### config.mk
export PLATFORM = asap7
export DESIGN_NAME = tick_scheduler_flat
export DESIGN_NICKNAME = d
export VERILOG_FILES = /design/src/rtl/tick_scheduler_if.sv /design/src/rtl/tick_scheduler.sv /design/src/flat_wrapper.sv
export SDC_FILE = /design/constraint.sdc
export NUM_CORES = 1
export LEC_CHECK = 0
export ABC_CLOCK_PERIOD_IN_PS = 280
export BUFFER_PORTS_ARGS = -buffer_cell BUFx4_ASAP7_75t_R
export CORE_MARGIN = 1
export CORE_UTILIZATION = 55
export CORNER = BC
export CTS_BUF_LIST = BUFx16f_ASAP7_75t_R
export DETAILED_ROUTE_END_ITERATION = 7
export HOLD_SLACK_MARGIN = 8.0
export PLACE_DENSITY = 0.73
export SETUP_SLACK_MARGIN = 50.0
export SLEW_MARGIN = 20
export SYNTH_ARGS = -nofsm -noshare
export SYNTH_HDL_FRONTEND = slang
export SYNTH_SLANG_ARGS = --single-unit
### constraint.sdc
# times in ps, capacitances in fF
create_clock -name CLOCK_50 -period 280 [get_ports CLOCK_50]
set_input_delay 56 -clock CLOCK_50 [delete_from_list [all_inputs] [get_ports CLOCK_50]]
set_output_delay 56 -clock CLOCK_50 [all_outputs]
set_load 0.5 [all_outputs]
### src/rtl/tick_scheduler_if.sv
// tick_scheduler_if: configuration and expiry-event handshakes of the tick scheduler
interface tick_scheduler_if #(parameter int PERIOD_W = 12);
  logic                cfg_valid;
  logic                cfg_ready;
  logic [1:0]          cfg_chan;
  logic [PERIOD_W-1:0] cfg_period;
  logic                cfg_periodic;
  logic                evt_valid;
  logic                evt_ready;
  logic [1:0]          evt_chan;
  modport master(output cfg_valid, cfg_chan, cfg_period, cfg_periodic, evt_ready,
                 input cfg_ready, evt_valid, evt_chan);
  modport slave(input cfg_valid, cfg_chan, cfg_period, cfg_periodic, evt_ready,
                output cfg_ready, evt_valid, evt_chan);
endinterface

### src/rtl/tick_scheduler.sv
// tick_scheduler: four prescaler-driven timer channels with a round-robin expiry event queue
module tick_scheduler #(
  parameter int PERIOD_W = 12,
  parameter int NCH = 4
) (
  input  logic             CLOCK_50,
  input  logic             reset,
  input  logic             tick,
  tick_scheduler_if.slave  bus,
  output logic [NCH-1:0]   active,
  output logic [NCH-1:0]   overrun
);
  localparam logic [PERIOD_W-1:0] ONE = 1;
  logic [PERIOD_W-1:0] count [NCH];
  logic [PERIOD_W-1:0] period [NCH];
  logic [NCH-1:0] periodic, pending, cfg_hit, expire, grant;
  logic [1:0] ptr, gnt_ch, idx;
  logic gnt_any, load;
  assign bus.cfg_ready = ~reset;
  assign load = ~bus.evt_valid | bus.evt_ready;
  // search starts one past the last granted channel
  always_comb begin
    gnt_any = 1'b0;
    gnt_ch = '0;
    idx = '0;
    cfg_hit = '0;
    expire = '0;
    for (int i = 1; i <= NCH; i++) begin
      idx = ptr + 2'(i);
      if (load && !gnt_any && pending[idx]) begin
        gnt_any = 1'b1;
        gnt_ch = idx;
      end
    end
    grant = gnt_any ? {{(NCH-1){1'b0}}, 1'b1} << gnt_ch : '0;
    for (int c = 0; c < NCH; c++) begin
      cfg_hit[c] = bus.cfg_valid && bus.cfg_chan == 2'(c);
      expire[c] = tick && active[c] && count[c] == ONE && !cfg_hit[c];
    end
  end
  always_ff @(posedge CLOCK_50) begin
    if (reset) begin
      for (int c = 0; c < NCH; c++) begin
        count[c] <= '0;
        period[c] <= '0;
      end
      periodic <= '0;
      active <= '0;
      pending <= '0;
      overrun <= '0;
      bus.evt_valid <= 1'b0;
      bus.evt_chan <= '0;
      ptr <= 2'd3;
    end else begin
      for (int c = 0; c < NCH; c++) begin
        if (cfg_hit[c]) begin
          if (bus.cfg_period != '0) begin
            count[c] <= bus.cfg_period;
            period[c] <= bus.cfg_period;
            periodic[c] <= bus.cfg_periodic;
            active[c] <= 1'b1;
          end else begin
            active[c] <= 1'b0;
          end
          overrun[c] <= 1'b0;
        end else if (tick && active[c]) begin
          if (count[c] == ONE) begin
            count[c] <= periodic[c] ? period[c] : count[c];
            active[c] <= periodic[c];
            overrun[c] <= overrun[c] | (pending[c] & ~grant[c]);
          end else begin
            count[c] <= count[c] - ONE;
          end
        end
        pending[c] <= expire[c] | (pending[c] & ~grant[c]);
      end
      if (load) begin
        bus.evt_valid <= gnt_any;
        if (gnt_any) begin
          bus.evt_chan <= gnt_ch;
          ptr <= gnt_ch;
        end
      end
    end
  end
endmodule
### src/flat_wrapper.sv
// flat-port wrapper written by rule: the top's interface ports become plain ports
module tick_scheduler_flat 
#(
  parameter int PERIOD_W = 12,
  parameter int NCH = 4
)
  (CLOCK_50, reset, tick, active, overrun, bus_cfg_valid, bus_cfg_chan, bus_cfg_period, bus_cfg_periodic, bus_evt_ready, bus_cfg_ready, bus_evt_valid, bus_evt_chan);
  tick_scheduler_if #(.PERIOD_W(PERIOD_W)) bus_i ();
  input  logic CLOCK_50;
  input  logic reset;
  input  logic tick;
  output logic [NCH-1:0] active;
  output logic [NCH-1:0] overrun;
  input wire logic [$bits(bus_i.cfg_valid)-1:0] bus_cfg_valid;
  input wire logic [$bits(bus_i.cfg_chan)-1:0] bus_cfg_chan;
  input wire logic [$bits(bus_i.cfg_period)-1:0] bus_cfg_period;
  input wire logic [$bits(bus_i.cfg_periodic)-1:0] bus_cfg_periodic;
  input wire logic [$bits(bus_i.evt_ready)-1:0] bus_evt_ready;
  output wire logic [$bits(bus_i.cfg_ready)-1:0] bus_cfg_ready;
  output wire logic [$bits(bus_i.evt_valid)-1:0] bus_evt_valid;
  output wire logic [$bits(bus_i.evt_chan)-1:0] bus_evt_chan;
  assign bus_i.cfg_valid = bus_cfg_valid;
  assign bus_i.cfg_chan = bus_cfg_chan;
  assign bus_i.cfg_period = bus_cfg_period;
  assign bus_i.cfg_periodic = bus_cfg_periodic;
  assign bus_i.evt_ready = bus_evt_ready;
  assign bus_cfg_ready = bus_i.cfg_ready;
  assign bus_evt_valid = bus_i.evt_valid;
  assign bus_evt_chan = bus_i.evt_chan;
  tick_scheduler #(.PERIOD_W(PERIOD_W), .NCH(NCH)) u_core (.CLOCK_50(CLOCK_50), .reset(reset), .tick(tick), .bus(bus_i), .active(active), .overrun(overrun));
endmodule
* After elaboration in Yosys (flattened, before gate mapping) *
Memory sizes are Yosys's and may differ from the RTL's.
Index checks and enable logic that the tools add are counted.
W data, S select, Z words.

word-level totals
  register bits = 21
  memory bits (writable) = 96
  bits of input ports = 20
  memories kept = 2

memories
  memory         depth  width  read ports  clocked after Yosys merged registers in  write ports  RTL line              text
  u_core.count   4      12     4           0                                        4            tick_scheduler.sv:14  logic [PERIOD_W-1:0] count [NCH];
  u_core.period  4      12     4           0                                        4            tick_scheduler.sv:15  logic [PERIOD_W-1:0] period [NCH];

cells by class
  add/subtract/negate cells = 7
  order comparisons = 4
  equal/unequal tests = 7
  shift-type cells = 1
  muxes and demuxes = 104
  bitwise logic cells = 35
  reduce and logical (&&, ||, !) cells = 57

operators by type and width
  cell                     count
  $mux W12                 20
  $mux W1                  75
  $eq A12 B1 Y1 const B    4
  $sub A12 B1 Y12 const B  4
  $reduce_and A2 Y1        13
  $or A1 B1 Y1             25
  $logic_and A1 B1 Y1      23
  $reduce_bool A2 Y1       8
  $lt A2 B3 Y1 const B     4
  $reduce_bool A12 Y1      1
  $bmux W1 S2              4
  $mux W2                  4
  $reduce_or A2 Y1         4
  $logic_not A1 Y1         7
  $not A1 Y1               6
  $add A2 B2 Y2 const B    2
  $and A1 B1 Y1            4
  $eq A2 B2 Y1 const B     2
  $mux W4                  1
  $shl A1 B2 Y4 const A    1
  $add A2 B1 Y2 const B    1
  $eq A2 B1 Y1 const B     1
  $logic_not A2 Y1         1

* Logic depth before layout (Yosys ltp) *
Gate-level depths: netlist (run 1).

  word-level depth = 22
  mapped depth = 10

* Least setup slack after synthesis (run 1) *
OpenSTA, ideal clock, no wires.

  path type = in2reg
  start point = input port bus_cfg_period[7]
  end point = memory u_core.count[3][1]
  library setup time = 14.8 ps
  arrival = 235.9 ps
  slack = 29.3 ps
  stages on the path = 10
  cells stage by stage = BUFx4f -> OR4x1 -> OR3x1 -> BUFx6f -> AO21x1 -> BUFx6f -> OA22x2 -> BUFx6f -> OA211x2 -> AOI21x1

RTL lines
  element          RTL line              text
  start, declared  flat_wrapper.sv:16    input wire logic [$bits(bus_i.cfg_period)-1:0] bus_cfg_period;
  end, declared    tick_scheduler.sv:14

==> metrics, run 1 <==
largest area contributor in the netlist=DFFHQNx1; type of the worst setup path=reg2reg; gr ovfl total=0; number of remaining DRC errors=0; DR iter-0 viols=around 230; total chip power=2130 uW; Max VDD drop=0.00868 V; FF+latch area=34.2 sq um; Finish-stage setup viols=0; CTS clk-pin slew, worst paths=about 9 ps; status=complete, no violations; measured slew at the worst slew-check pin=78.7 ps; fill count=around 830; Via density=7.99; Synth Instances=around 700; Tmin final=232 ps; Synth area leaders=DFFHQNx1 (37%), AO22x1 (5.7%), OAI22x1 (4.9%); HPWL Detailed=1440 um; number of synthesized register bits=between 100 and 150; Worst setup SP type=flip-flop; via count=6915; Initial DRT Pass Iterations=4; Final nets=779; Slew headroom=0.754; share of cells above drive strength 1=0.307; CTS Root Cell=BUFx16f; CP Max Fanout=7; M4 wire len=219 um; WL M3=1040 um; largest net degree at the start of global routing=17; Worst Skew=4.74 ps; clk sinks=117; Main synth FF type=DFFHQNx1; Setup crit end kind=flip-flop; Clock Path Buffers=2; Inserted Clock Buffers=17; fin. max-slew vios=0; Initial Util=0.560; top-count cell post-synth=DFFHQNx1; Post-Syn Area per Cell=0.130 sq um; top post-synthesis cells by count=DFFHQNx1 (117), INVx1 (96), NAND2x1 (44); number of global-route vias before repair=6195; Multi-input gate area=49.7 sq um; final worst setup slack=48.0 ps; row count=47; die height=14.9 um; CTS tree=done; All-Layer GR Usage=0.111; Arr. time, crit path=~260 ps; Max Cap Viol=0; Die W=14.9 um; Post-Route Setup TNS=0 ps; fmax=4310 MHz; synth unique cells=37; worst skew pair latency=47 ps; Core ar.=163 sq um; Cell Area, Synth=91.4 sq um; Top-Level Pins=32; Fin. Hold Viols=0; ys async rst share=0; sequential area share after synthesis=0.373; RD Place Congestion=slightly below 0.6; Antenna Violating Nets Remaining=0; share of the synthesized area in the top cell type=0.373; LEAKAGE=0.0680 uW; RSZ-0062 raised after global routing=true; DRT M2 WL=between 700 and 800 um; synthesis-to-finish area growth=15.0%; highest metal used=M5; Diodes inserted=0; htree depth=4; CP required=313 ps; Reg2Reg Setup Slack=slightly below 50 ps; Synthesized Nets=slightly above 700; Tcrit/Tclk final=0.828; Routed WL per cell=2.35 um; Die Footprint=222 sq um; Port Buffers=31; HP Class=in2reg; worst hold slack=33.8 ps; first-pass GRT wire length=3160 um; CTS Hold Buffers Added=0; pre-CTS setup slack=17.9 ps; power per cell area=20200 mW/mm^2; final WL=between 2000 and 2500 um; synth warn=1
## flip-flops by register name, indices dropped and copies added (netlist names)
register / cells
u_core.ptr: 2
u_core.bus.evt_valid: 1
u_core.periodic: 4
u_core.bus.evt_chan: 2
u_core.count: 48
u_core.period: 48
u_core.pending: 4
u_core.overrun: 4
u_core.active: 4
## power by group
group	leakage [uW]	switching (uW)	internal (uW)
clock network	0.00636	320	601
logic	0.0424	236	231
registers	0.0192	43.3	695
## cells in the final DEF, fill, tap and decap left out, types with 2 or more instances in the layout
master,n
INVx3,5
XOR2x2,6
AND2x2,21
NOR2x1,19
AND3x1,36
OA211x2,21
AO21x1,34
DFFHQNx1,114
DFFHQNx2,3
BUFx16f,18
NAND2x2,3
OA22x2,3
AOI211x1,3
INVx1,97
OAI21x1,26
OA222x2,3
NAND2x1,42
NOR3x1,2
XNOR2x2,13
OR3x1,13
OR2x2,10
AO32x1,24
AND3x2,2
AOI21x1,13
AND5x1,5
OR4x1,7
OA21x2,36
AOI22x1,8
AO22x1,40
AO221x1,3
INVx2,8
BUFx3,48
OAI22x1,31
BUFx4,31
AND4x1,14
## cell families (layout without fill, tap and decap cells)
kind of cell | after synthesis | after routing | share of synthesized area
AOI/OAI and AO/OA | 247 | 247 | 0.325
and+or+nand+nor | 179 | 179 | 0.181
buffers and inverters | 141 | 209 | 0.0876
DFF | 117 | 117 | 0.373
xor gates and xnor gates | 19 | 19 | 0.0333
## critical path, cell delays in order, from the launching register on
cell      delay, ps
DFFHQNx1         46
AND5x1           34
AND5x1           43
NAND2x2          17
BUFx3            21
OA21x2           18
OA211x2          28
AOI21x1          10
## cell type report
cell class,instances,area share
clock buffer,18,0.0550
clock inverter,13,0.00777
inverter,97,0.0405
multi-input combinational,445,0.473
sequential,117,0.325
tap,94,0.0261
timing repair buffer,81,0.0722
## what timing repair did
item / CTS / global route
pin swaps: 2 / 2
endpoints found under the setup margin: 15 / 35
gates cloned: 0 / 0
setup buffers: 5 / 9
hold endpoints to repair: 0 / 0
resized for setup: 2 / 5
## through the flow
step,instance area (sq um),util,instances
5_1_grt,105,0.644,865
2_1_floorplan,91.9,-,703
4_1_cts,104,0.638,856
3_3_place_gp,97.0,0.594,820
3_5_place_dp,97.0,0.594,820
6_report,105,0.644,865
## final timing paths
kind	start	endpoint	cells past startpoint
setup / recovery	u_core.count[3][7]$_DFFE_PP_	u_core.count[3][5]$_DFFE_PP_	7
hold / removal	bus_cfg_periodic	u_core.periodic[1]$_SDFFE_PP0P_	2
setup reg to reg	u_core.count[3][7]$_DFFE_PP_	u_core.count[3][5]$_DFFE_PP_	7
hold reg to reg	u_core.period[3][6]$_DFFE_PP_	u_core.period[3][6]$_DFFE_PP_	1
## metal layers
metal  track usage  up-vias
M7               0        -
M2           0.260     3772
M6               0        0
M5          0.0233        0
M3           0.226      479
M1               -     2630
M4          0.0279       34
No activity file was read; power rests on OpenSTA's default activity.
==> inputs of run 2 (changes only) <==
--- a/config.mk
+++ b/config.mk
@@ -5,7 +5,8 @@
 export SDC_FILE = /design/constraint.sdc
 export NUM_CORES = 1
 export LEC_CHECK = 0
-export ABC_CLOCK_PERIOD_IN_PS = 280
+export ABC_AREA = 1
+export ABC_CLOCK_PERIOD_IN_PS = 230
 export BUFFER_PORTS_ARGS = -buffer_cell BUFx4_ASAP7_75t_R
 export CORE_MARGIN = 1
 export CORE_UTILIZATION = 55
@@ -13,7 +14,7 @@
 export CTS_BUF_LIST = BUFx16f_ASAP7_75t_R
 export DETAILED_ROUTE_END_ITERATION = 7
 export HOLD_SLACK_MARGIN = 8.0
-export PLACE_DENSITY = 0.73
+export PLACE_DENSITY = 0.72
 export SETUP_SLACK_MARGIN = 50.0
 export SLEW_MARGIN = 20
 export SYNTH_ARGS = -nofsm -noshare
==> constraint.sdc (replaced) <==
# times in ps, capacitances in fF
create_clock -name CLOCK_50 -period 230 [get_ports CLOCK_50]
set_input_delay 46 -clock CLOCK_50 [delete_from_list [all_inputs] [get_ports CLOCK_50]]
set_output_delay 46 -clock CLOCK_50 [all_outputs]
set_load 0.5 [all_outputs]
==> run 2 against run 1 <==
Net effect:
- sequential power rose by 19%
- setup slack got worse by 43 ps
- count of clock-buffer cells in the layout fell by 1
- synthesized area rose by 11%
- synthesized cell count rose by 16%
- critical endpoint is now u_core.overrun[0]$_SDFFE_PP0P_
==> metrics, run 2 <==
Diodes inserted=0 (unchanged); type of the worst setup path=reg2reg; ys async rst share=0 (unchanged); Max stage delay on crit path=41 ps (-4 ps); number of synthesized register bits=117 (unchanged); Worst setup SP type=flip-flop; via count=8026 (+16%); switch share=0.319 (+0.0373); Worst Setup EP=u_core.overrun[0]$_SDFFE_PP0P_; GR Util M2=0.263 (+0.00300); Final Cell Area=133 sq um (+26%); Worst R2R Start=u_core.ptr[0]$_SDFFE_PP1P_; share of cells above drive strength 1=0.414 (+0.107); largest net degree at the start of global routing=17 (unchanged); Via density=7.11 (-11%); Comb pwr share=0.328 (+0.108); row count=50 (+6.4%); die height=15.6 um (+4.8%); Die Footprint=243 sq um (+9.8%); Cell Area, Synth=102 sq um (+11%); Crit-path slowest cell=DFFHQNx1; DR iter-0 viols=131 (-44%); Finish-stage setup viols=0 (unchanged); htree depth=4 (unchanged); share of the synthesized area in the top cell type=0.335 (-0.0381); largest area contributor in the netlist=DFFHQNx1; CP required=262 ps (-51 ps); RSZ-0062 raised after global routing=true; Routed WL per cell=2.11 um (-10%); Reg2Reg Setup Slack=6 ps (-43 ps); fin. max-slew vios=0 (unchanged); Arr. time, crit path=256 ps (-8 ps); clk sinks=117 (unchanged); gr ovfl total=0 (unchanged); Post-Syn Area per Cell=0.125 sq um (-3.6%); leading registers by flop count=u_core.count (48), u_core.period (48); sequential area share after synthesis=0.335 (-0.0381); Initial DRT Pass Iterations=5 (+1); synth unique cells=38 (+2.7%); Synth area leaders=DFFHQNx1 (34%), OAI21x1 (9.2%), NAND2x1 (6.1%); Setup crit end kind=flip-flop; status=complete, no violations; top-count cell post-synth=INVx1; CP Max Fanout=5 (-2); worst skew pair latency=48 ps (about the same); fmax=4450 MHz (+3.3%); Max VDD drop=0.00751 V (-14%); Tmin final=224 ps (-7.48 ps); Worst Skew=5.74 ps (+1.00 ps); final WL=2380 um (+17%); sequential power share=0.302 (-0.045); worst-case reg-to-reg path depth=10 (+3); synth warn=1 (unchanged); RD Place Congestion=0.603 (+2.5%); Port Buffers=31 (unchanged); commonest non-fill, non-tap cell in the layout=BUFx3; Synthesized Nets=832 (+15%); Top-Level Pins=32 (unchanged); top post-synthesis cells by count=INVx1 (124), DFFHQNx1 (117), OAI21x1 (80); global routing's busiest layer=M2; CTS Hold Buffers Added=0 (unchanged); CP Cell Sequence=BUFx6f, XOR2x2, AOI21x1, NAND2x2, NAND2x2, OAI21x1, NOR2x1, OAI21x1, OAI21x1, OAI21x1; number of remaining DRC errors=0 (unchanged); Core ar.=183 sq um (+12%); power per cell area=22000 mW/mm^2 (+8.9%); worst hold slack=21.8 ps (-12.0 ps); placement-stage cell area=114 sq um (+18%); Clock power frac=0.370 (-0.063); GR Layer Usage M4=0.0288 (+0.000969); worst r2r dst=u_core.overrun[0]$_SDFFE_PP0P_; Switch Pwr=933 uW (+56%); Critical Path Start=u_core.ptr[0]$_SDFFE_PP1P_; Fin. Hold Viols=0 (unchanged); fill count=834 (+0.36%); Final nets=1037 (+33%); Die W=15.6 um (+4.8%); Initial Util=0.556 (-0.00409); Tcrit/Tclk final=0.976 (+0.148); most frequent cells in the layout=BUFx3 (148), DFFHQNx1 (111), INVx1 (109); number of global-route vias before repair=7624 (+23%); first-pass GRT wire length=3730 um (+18%); measured slew at the worst slew-check pin=53.8 ps (-25.0 ps); M3 Use GR=0.254 (+0.0283); All-Layer GR Usage=0.118 (+0.00723); Int Power=1990 uW (+30%); CTS clk-pin slew, worst paths=9 ps (about the same); HPWL Detailed=1630 um (+14%); LEAKAGE=0.0969 uW (+43%); synthesis-to-finish area growth=30.3%; HP Class=in2reg; Main synth FF type=DFFHQNx1; Inserted Clock Buffers=17 (unchanged); Antenna Violating Nets Remaining=0 (unchanged); Synth Instances=812 (+16%); Post-Route Setup TNS=0 ps (unchanged); Max Cap Viol=0 (unchanged); total chip power=2920 uW (+37%); Clock Path Buffers=2 (unchanged); Slew headroom=0.832 (+0.0781); CTS tree=done; Crit path top cell by count=OAI21x1; CTS Root Cell=BUFx16f
## run 2: cell count changes after synthesis, moves of 13 or more
| cell | previous run | this run |
|---|---|---|
| OAI21x1 | 26 | 80 |
| AND2x2 | 21 | 38 |
| AO32x1 | 24 | 3 |
| AOI21x1 | 13 | 28 |
| INVx1 | 96 | 124 |
| BUFx2 | 31 | 10 |
| NAND2x1 | 44 | 71 |
| OA211x2 | 21 | 0 |
| NOR2x1 | 19 | 65 |
| AND3x1 | 38 | 18 |
| OA21x2 | 36 | 23 |
## run 2: stage by stage
| step | setup WS [ps] | util | instances |
|---|---|---|---|
| 6_report | 5.51 | 0.725 | 1129 |
| 3_3_place_gp | -1.26 | 0.624 | 997 |
| 5_1_grt | -0.540 | 0.725 | 1129 |
| 4_1_cts | 9.07 | 0.710 | 1107 |
| 2_1_floorplan | 7.33 | - | 812 |
| 3_5_place_dp | -2.74 | 0.624 | 997 |
## run 2: cell families (layout without fill, tap and decap cells)
| group | count (synthesis) | after routing | synth area share |
|---|---|---|---|
| and+or+nand+nor | 248 | 250 | 0.234 |
| DFF | 117 | 117 | 0.335 |
| buffers and inverters | 162 | 376 | 0.0847 |
| AOI/OAI and AO/OA | 265 | 266 | 0.314 |
| xor gates and xnor gates | 20 | 20 | 0.0315 |
## run 2: critical path: cells and delay by family, from the launching register on
family	cells	cell delay (ps)
xor+xnor	1	33
flops	1	41
buf+inv	1	18
compound gates	5	74
simple gates	3	39
## run 2: layout make-up
| type | instances | area (sq um) | area share |
|---|---|---|---|
| repair inverters | 1 | 0.0583 | 0.000440 |
| clock buffers | 17 | 5.45 | 0.0411 |
| multi-input cells | 536 | 62.5 | 0.471 |
| clock inverters | 14 | 0.875 | 0.00660 |
| inverters | 139 | 6.88 | 0.0519 |
| flip-flops and latches | 117 | 34.2 | 0.258 |
| well taps | 100 | 2.92 | 0.0220 |
| repair buffers | 205 | 19.8 | 0.149 |
## run 2: metal layers
metal | wire length (um) | vias up | part of all wire
M5 | 50 | 0 | 0.021
M2 | 849 | 4379 | 0.36
M7 | 0 | - | 0
M1 | - | 3145 | -
M6 | 0 | 0 | 0
M3 | 1240 | 465 | 0.52
M4 | 240 | 37 | 0.10
## run 2: worst min-delay path by stage
stage | cells after the start | to | start
3_3_place_gp | 1 | u_core.period[2][2]$_SDFFCE_PN0P_ | u_core.period[2][2]$_SDFFCE_PN0P_
4_1_cts | 2 | u_core.periodic[2]$_SDFFE_PP0P_ | bus_cfg_periodic
2_1_floorplan | 1 | u_core.period[2][3]$_SDFFCE_PN0P_ | u_core.period[2][3]$_SDFFCE_PN0P_
6_report | 2 | u_core.periodic[2]$_SDFFE_PP0P_ | bus_cfg_periodic
3_5_place_dp | 1 | u_core.period[2][0]$_SDFFCE_PN0P_ | u_core.period[2][0]$_SDFFCE_PN0P_
5_1_grt | 2 | u_core.periodic[2]$_SDFFE_PP0P_ | bus_cfg_periodic
## run 2: power groups by stage
| stage | clock [uW] | sequential, uW | combinational, uW |
|---|---|---|---|
| after floorplan | 0 | 899 | 630 |
| after global placement | 0 | 903 | 757 |
| after detailed placement | 0 | 904 | 766 |
| after CTS | 1080 | 883 | 913 |
| after global routing | 1110 | 884 | 994 |
| final | 1080 | 882 | 959 |
## run 2: what timing repair did
item	CTS	global route
setup buffers	73	21
endpoints found under the setup margin	62	67
gates resized for setup	61	17
pin swaps	67	43
gates cloned	6	1
==> inputs of run 3 (changes only) <==
--- a/config.mk
+++ b/config.mk
@@ -6,15 +6,15 @@
 export NUM_CORES = 1
 export LEC_CHECK = 0
 export ABC_AREA = 1
-export ABC_CLOCK_PERIOD_IN_PS = 230
+export ABC_CLOCK_PERIOD_IN_PS = 280
 export BUFFER_PORTS_ARGS = -buffer_cell BUFx4_ASAP7_75t_R
 export CORE_MARGIN = 1
 export CORE_UTILIZATION = 55
 export CORNER = BC
 export CTS_BUF_LIST = BUFx16f_ASAP7_75t_R
 export DETAILED_ROUTE_END_ITERATION = 7
-export HOLD_SLACK_MARGIN = 8.0
-export PLACE_DENSITY = 0.72
+export HOLD_SLACK_MARGIN = 6.0
+export PLACE_DENSITY = 0.83
 export SETUP_SLACK_MARGIN = 50.0
 export SLEW_MARGIN = 20
 export SYNTH_ARGS = -nofsm -noshare
==> constraint.sdc (replaced) <==
# times in ps, capacitances in fF
create_clock -name CLOCK_50 -period 280 [get_ports CLOCK_50]
set_input_delay 56 -clock CLOCK_50 [delete_from_list [all_inputs] [get_ports CLOCK_50]]
set_output_delay 56 -clock CLOCK_50 [all_outputs]
set_load 0.5 [all_outputs]
==> run 3 against run 2 <==
Net effect:
- sequential cell count is the same
- setup slack gained 47 ps
- combinational power shrank 36%
- via count shrank 10%
- cell count shrank 12%
==> metrics, run 3 (same netlist as run 2, synthesis figures left out) <==
Clock Path Buffers=2 (unchanged); CTS tree=done; LEAKAGE=0.0778 uW (-20%); Final nets=896 (-14%); Tcrit/Tclk final=0.813 (-0.163); Comb pwr share=0.254 (-0.074); Finished Layout Cells=989 (-12%); Initial DRT Pass Iterations=4 (-1); Finish-stage setup viols=0 (unchanged); worst skew pair latency=47 ps (about the same); most frequent cells in the layout=INVx1 (123), DFFHQNx1 (111), OAI21x1 (80); M4 wire len=202 um (-16%); Antenna Violating Nets Remaining=0 (unchanged); Crit path top cell by count=OAI21x1; final worst setup slack=52.3 ps (+46.8 ps); Tmin final=228 ps (+3.21 ps); fin. max-slew vios=0 (unchanged); Max VDD drop=0.00640 V (-15%); Initial Util=0.556 (unchanged); first-pass GRT wire length=3180 um (-15%); HP Class=in2reg; All-Layer GR Usage=0.101 (-0.0173); power per cell area=20400 mW/mm^2 (-7.2%); CP Cell Sequence=BUFx6f, BUFx3, NAND2x1, AO21x1, AOI21x1, INVx1, AND3x2, INVx1, OAI21x1, OAI21x1, OAI21x1; Routed WL per cell=2.01 um (-4.9%); Core ar.=183 sq um (unchanged); synthesis-to-finish area growth=15.5%; Slew headroom=0.724 (-0.108); Post-Route Setup TNS=0 ps (unchanged); Int Power=1680 uW (-16%); clk sinks=117 (unchanged); DR iter-0 viols=143 (+9.2%); DRT M2 WL=757 um (-11%); largest net degree at the start of global routing=17 (unchanged); Worst Skew=5.53 ps (-0.208 ps); pre-CTS setup slack=18.3 ps (+21.1 ps); commonest non-fill, non-tap cell in the layout=INVx1; final WL=1990 um (-17%); Clock power frac=0.441 (+0.071); share of cells above drive strength 1=0.267 (-0.147); Inserted Clock Buffers=17 (unchanged); Crit-path slowest cell=DFFHQNx2; measured slew at the worst slew-check pin=88.3 ps (+34.5 ps); Via density=7.29 (+2.5%); RSZ-0062 raised after global routing=true; row count=50 (unchanged); htree depth=4 (unchanged); Switch Pwr=724 uW (-22%); switch share=0.301 (-0.0182); Arr. time, crit path=258 ps (+2 ps); Port Buffers=31 (unchanged); Max Cap Viol=0 (unchanged); Diodes inserted=0 (unchanged); RD Place Congestion=0.613 (+1.6%); gr ovfl total=0 (unchanged); type of the worst setup path=reg2reg; WL M3=996 um (-20%); status=complete, no violations; Die W=15.6 um (unchanged); Max stage delay on crit path=41 ps (about the same); sequential power share=0.305 (+0.003); Setup crit end kind=flip-flop; placed cells=943 (-5.4%); CP required=311 ps (+49 ps); CTS clk-pin slew, worst paths=9 ps (about the same); Top-Level Pins=32 (unchanged); number of remaining DRC errors=0 (unchanged); fmax=4390 MHz (-1.4%); Worst setup SP type=flip-flop; Fin. Hold Viols=0 (unchanged); die height=15.6 um (unchanged); CTS Root Cell=BUFx16f; number of global-route vias before repair=6512 (-15%); via count=7207 (-10%); Die Footprint=243 sq um (unchanged); CP Max Fanout=9 (+4); HPWL Detailed=1480 um (-9.2%); leading registers by flop count=u_core.count (48), u_core.period (48)
## run 3: final timing paths
path	cells past startpoint	slack (ps)	startpoint	end
max	11	52	u_core.ptr[0]$_SDFFE_PP1P_	u_core.overrun[0]$_SDFFE_PP0P_
min reg2reg	1	36	u_core.period[2][4]$_SDFFCE_PN0P_	u_core.period[2][4]$_SDFFCE_PN0P_
max reg2reg	11	52	u_core.ptr[0]$_SDFFE_PP1P_	u_core.overrun[0]$_SDFFE_PP0P_
min	2	32	bus_cfg_periodic	u_core.periodic[2]$_SDFFE_PP0P_
## run 3: per-stage QoR
stage,power (uW),hold WS (ps),instance area (sq um),util
after floorplan,1240,34.8,102,-
after global placement,1300,36.0,108,0.590
after detailed placement,1310,36.1,108,0.590
after CTS,2370,29.3,116,0.635
after global routing,2460,30.6,118,0.643
final,2400,32.3,118,0.643
## run 3: power by group through the flow
stage / combinational [uW] / clock [uW] / sequential (uW)
floorplan: 499 / 0 / 738
global placement: 545 / 0 / 757
detailed placement: 549 / 0 / 758
CTS: 574 / 1060 / 737
global route: 638 / 1080 / 734
finish: 612 / 1060 / 733
## run 3: timing repair
| item | in CTS | in global routing |
|---|---|---|
| gates resized for setup | 5 | 17 |
| hold buffers | 0 | 0 |
| endpoints found under the setup margin | 24 | 31 |
| pin swaps | 1 | 8 |
| setup buffers | 3 | 11 |
## run 3: layout make-up
type / instances / area (sq um)
Fill cell: 871 / 65.4
Multi-Input combinational cell: 533 / 59.6
Sequential cell: 117 / 34.2
Clock buffer: 22 / 7.06
Timing Repair Buffer: 68 / 6.58
Inverter: 139 / 6.58
Tap cell: 100 / 2.92
Clock inverter: 10 / 0.685
## run 3: layer usage
metal  track usage  vias up  part of all wire
M4          0.0262       38              0.10
M6               0        0                 0
M1               -     2860                 -
M7               0        -                 0
M5          0.0186        0             0.015
M3           0.204      392              0.50
M2           0.241     3917              0.38
## run 3: critical path, delay by kind of cell (launching register included)
kind	cells	cell delay (ps)
buffers and inverters	4	65
flip-flops	1	41
AND/OR/NAND/NOR	2	40
AO/OA/AOI/OAI	5	64
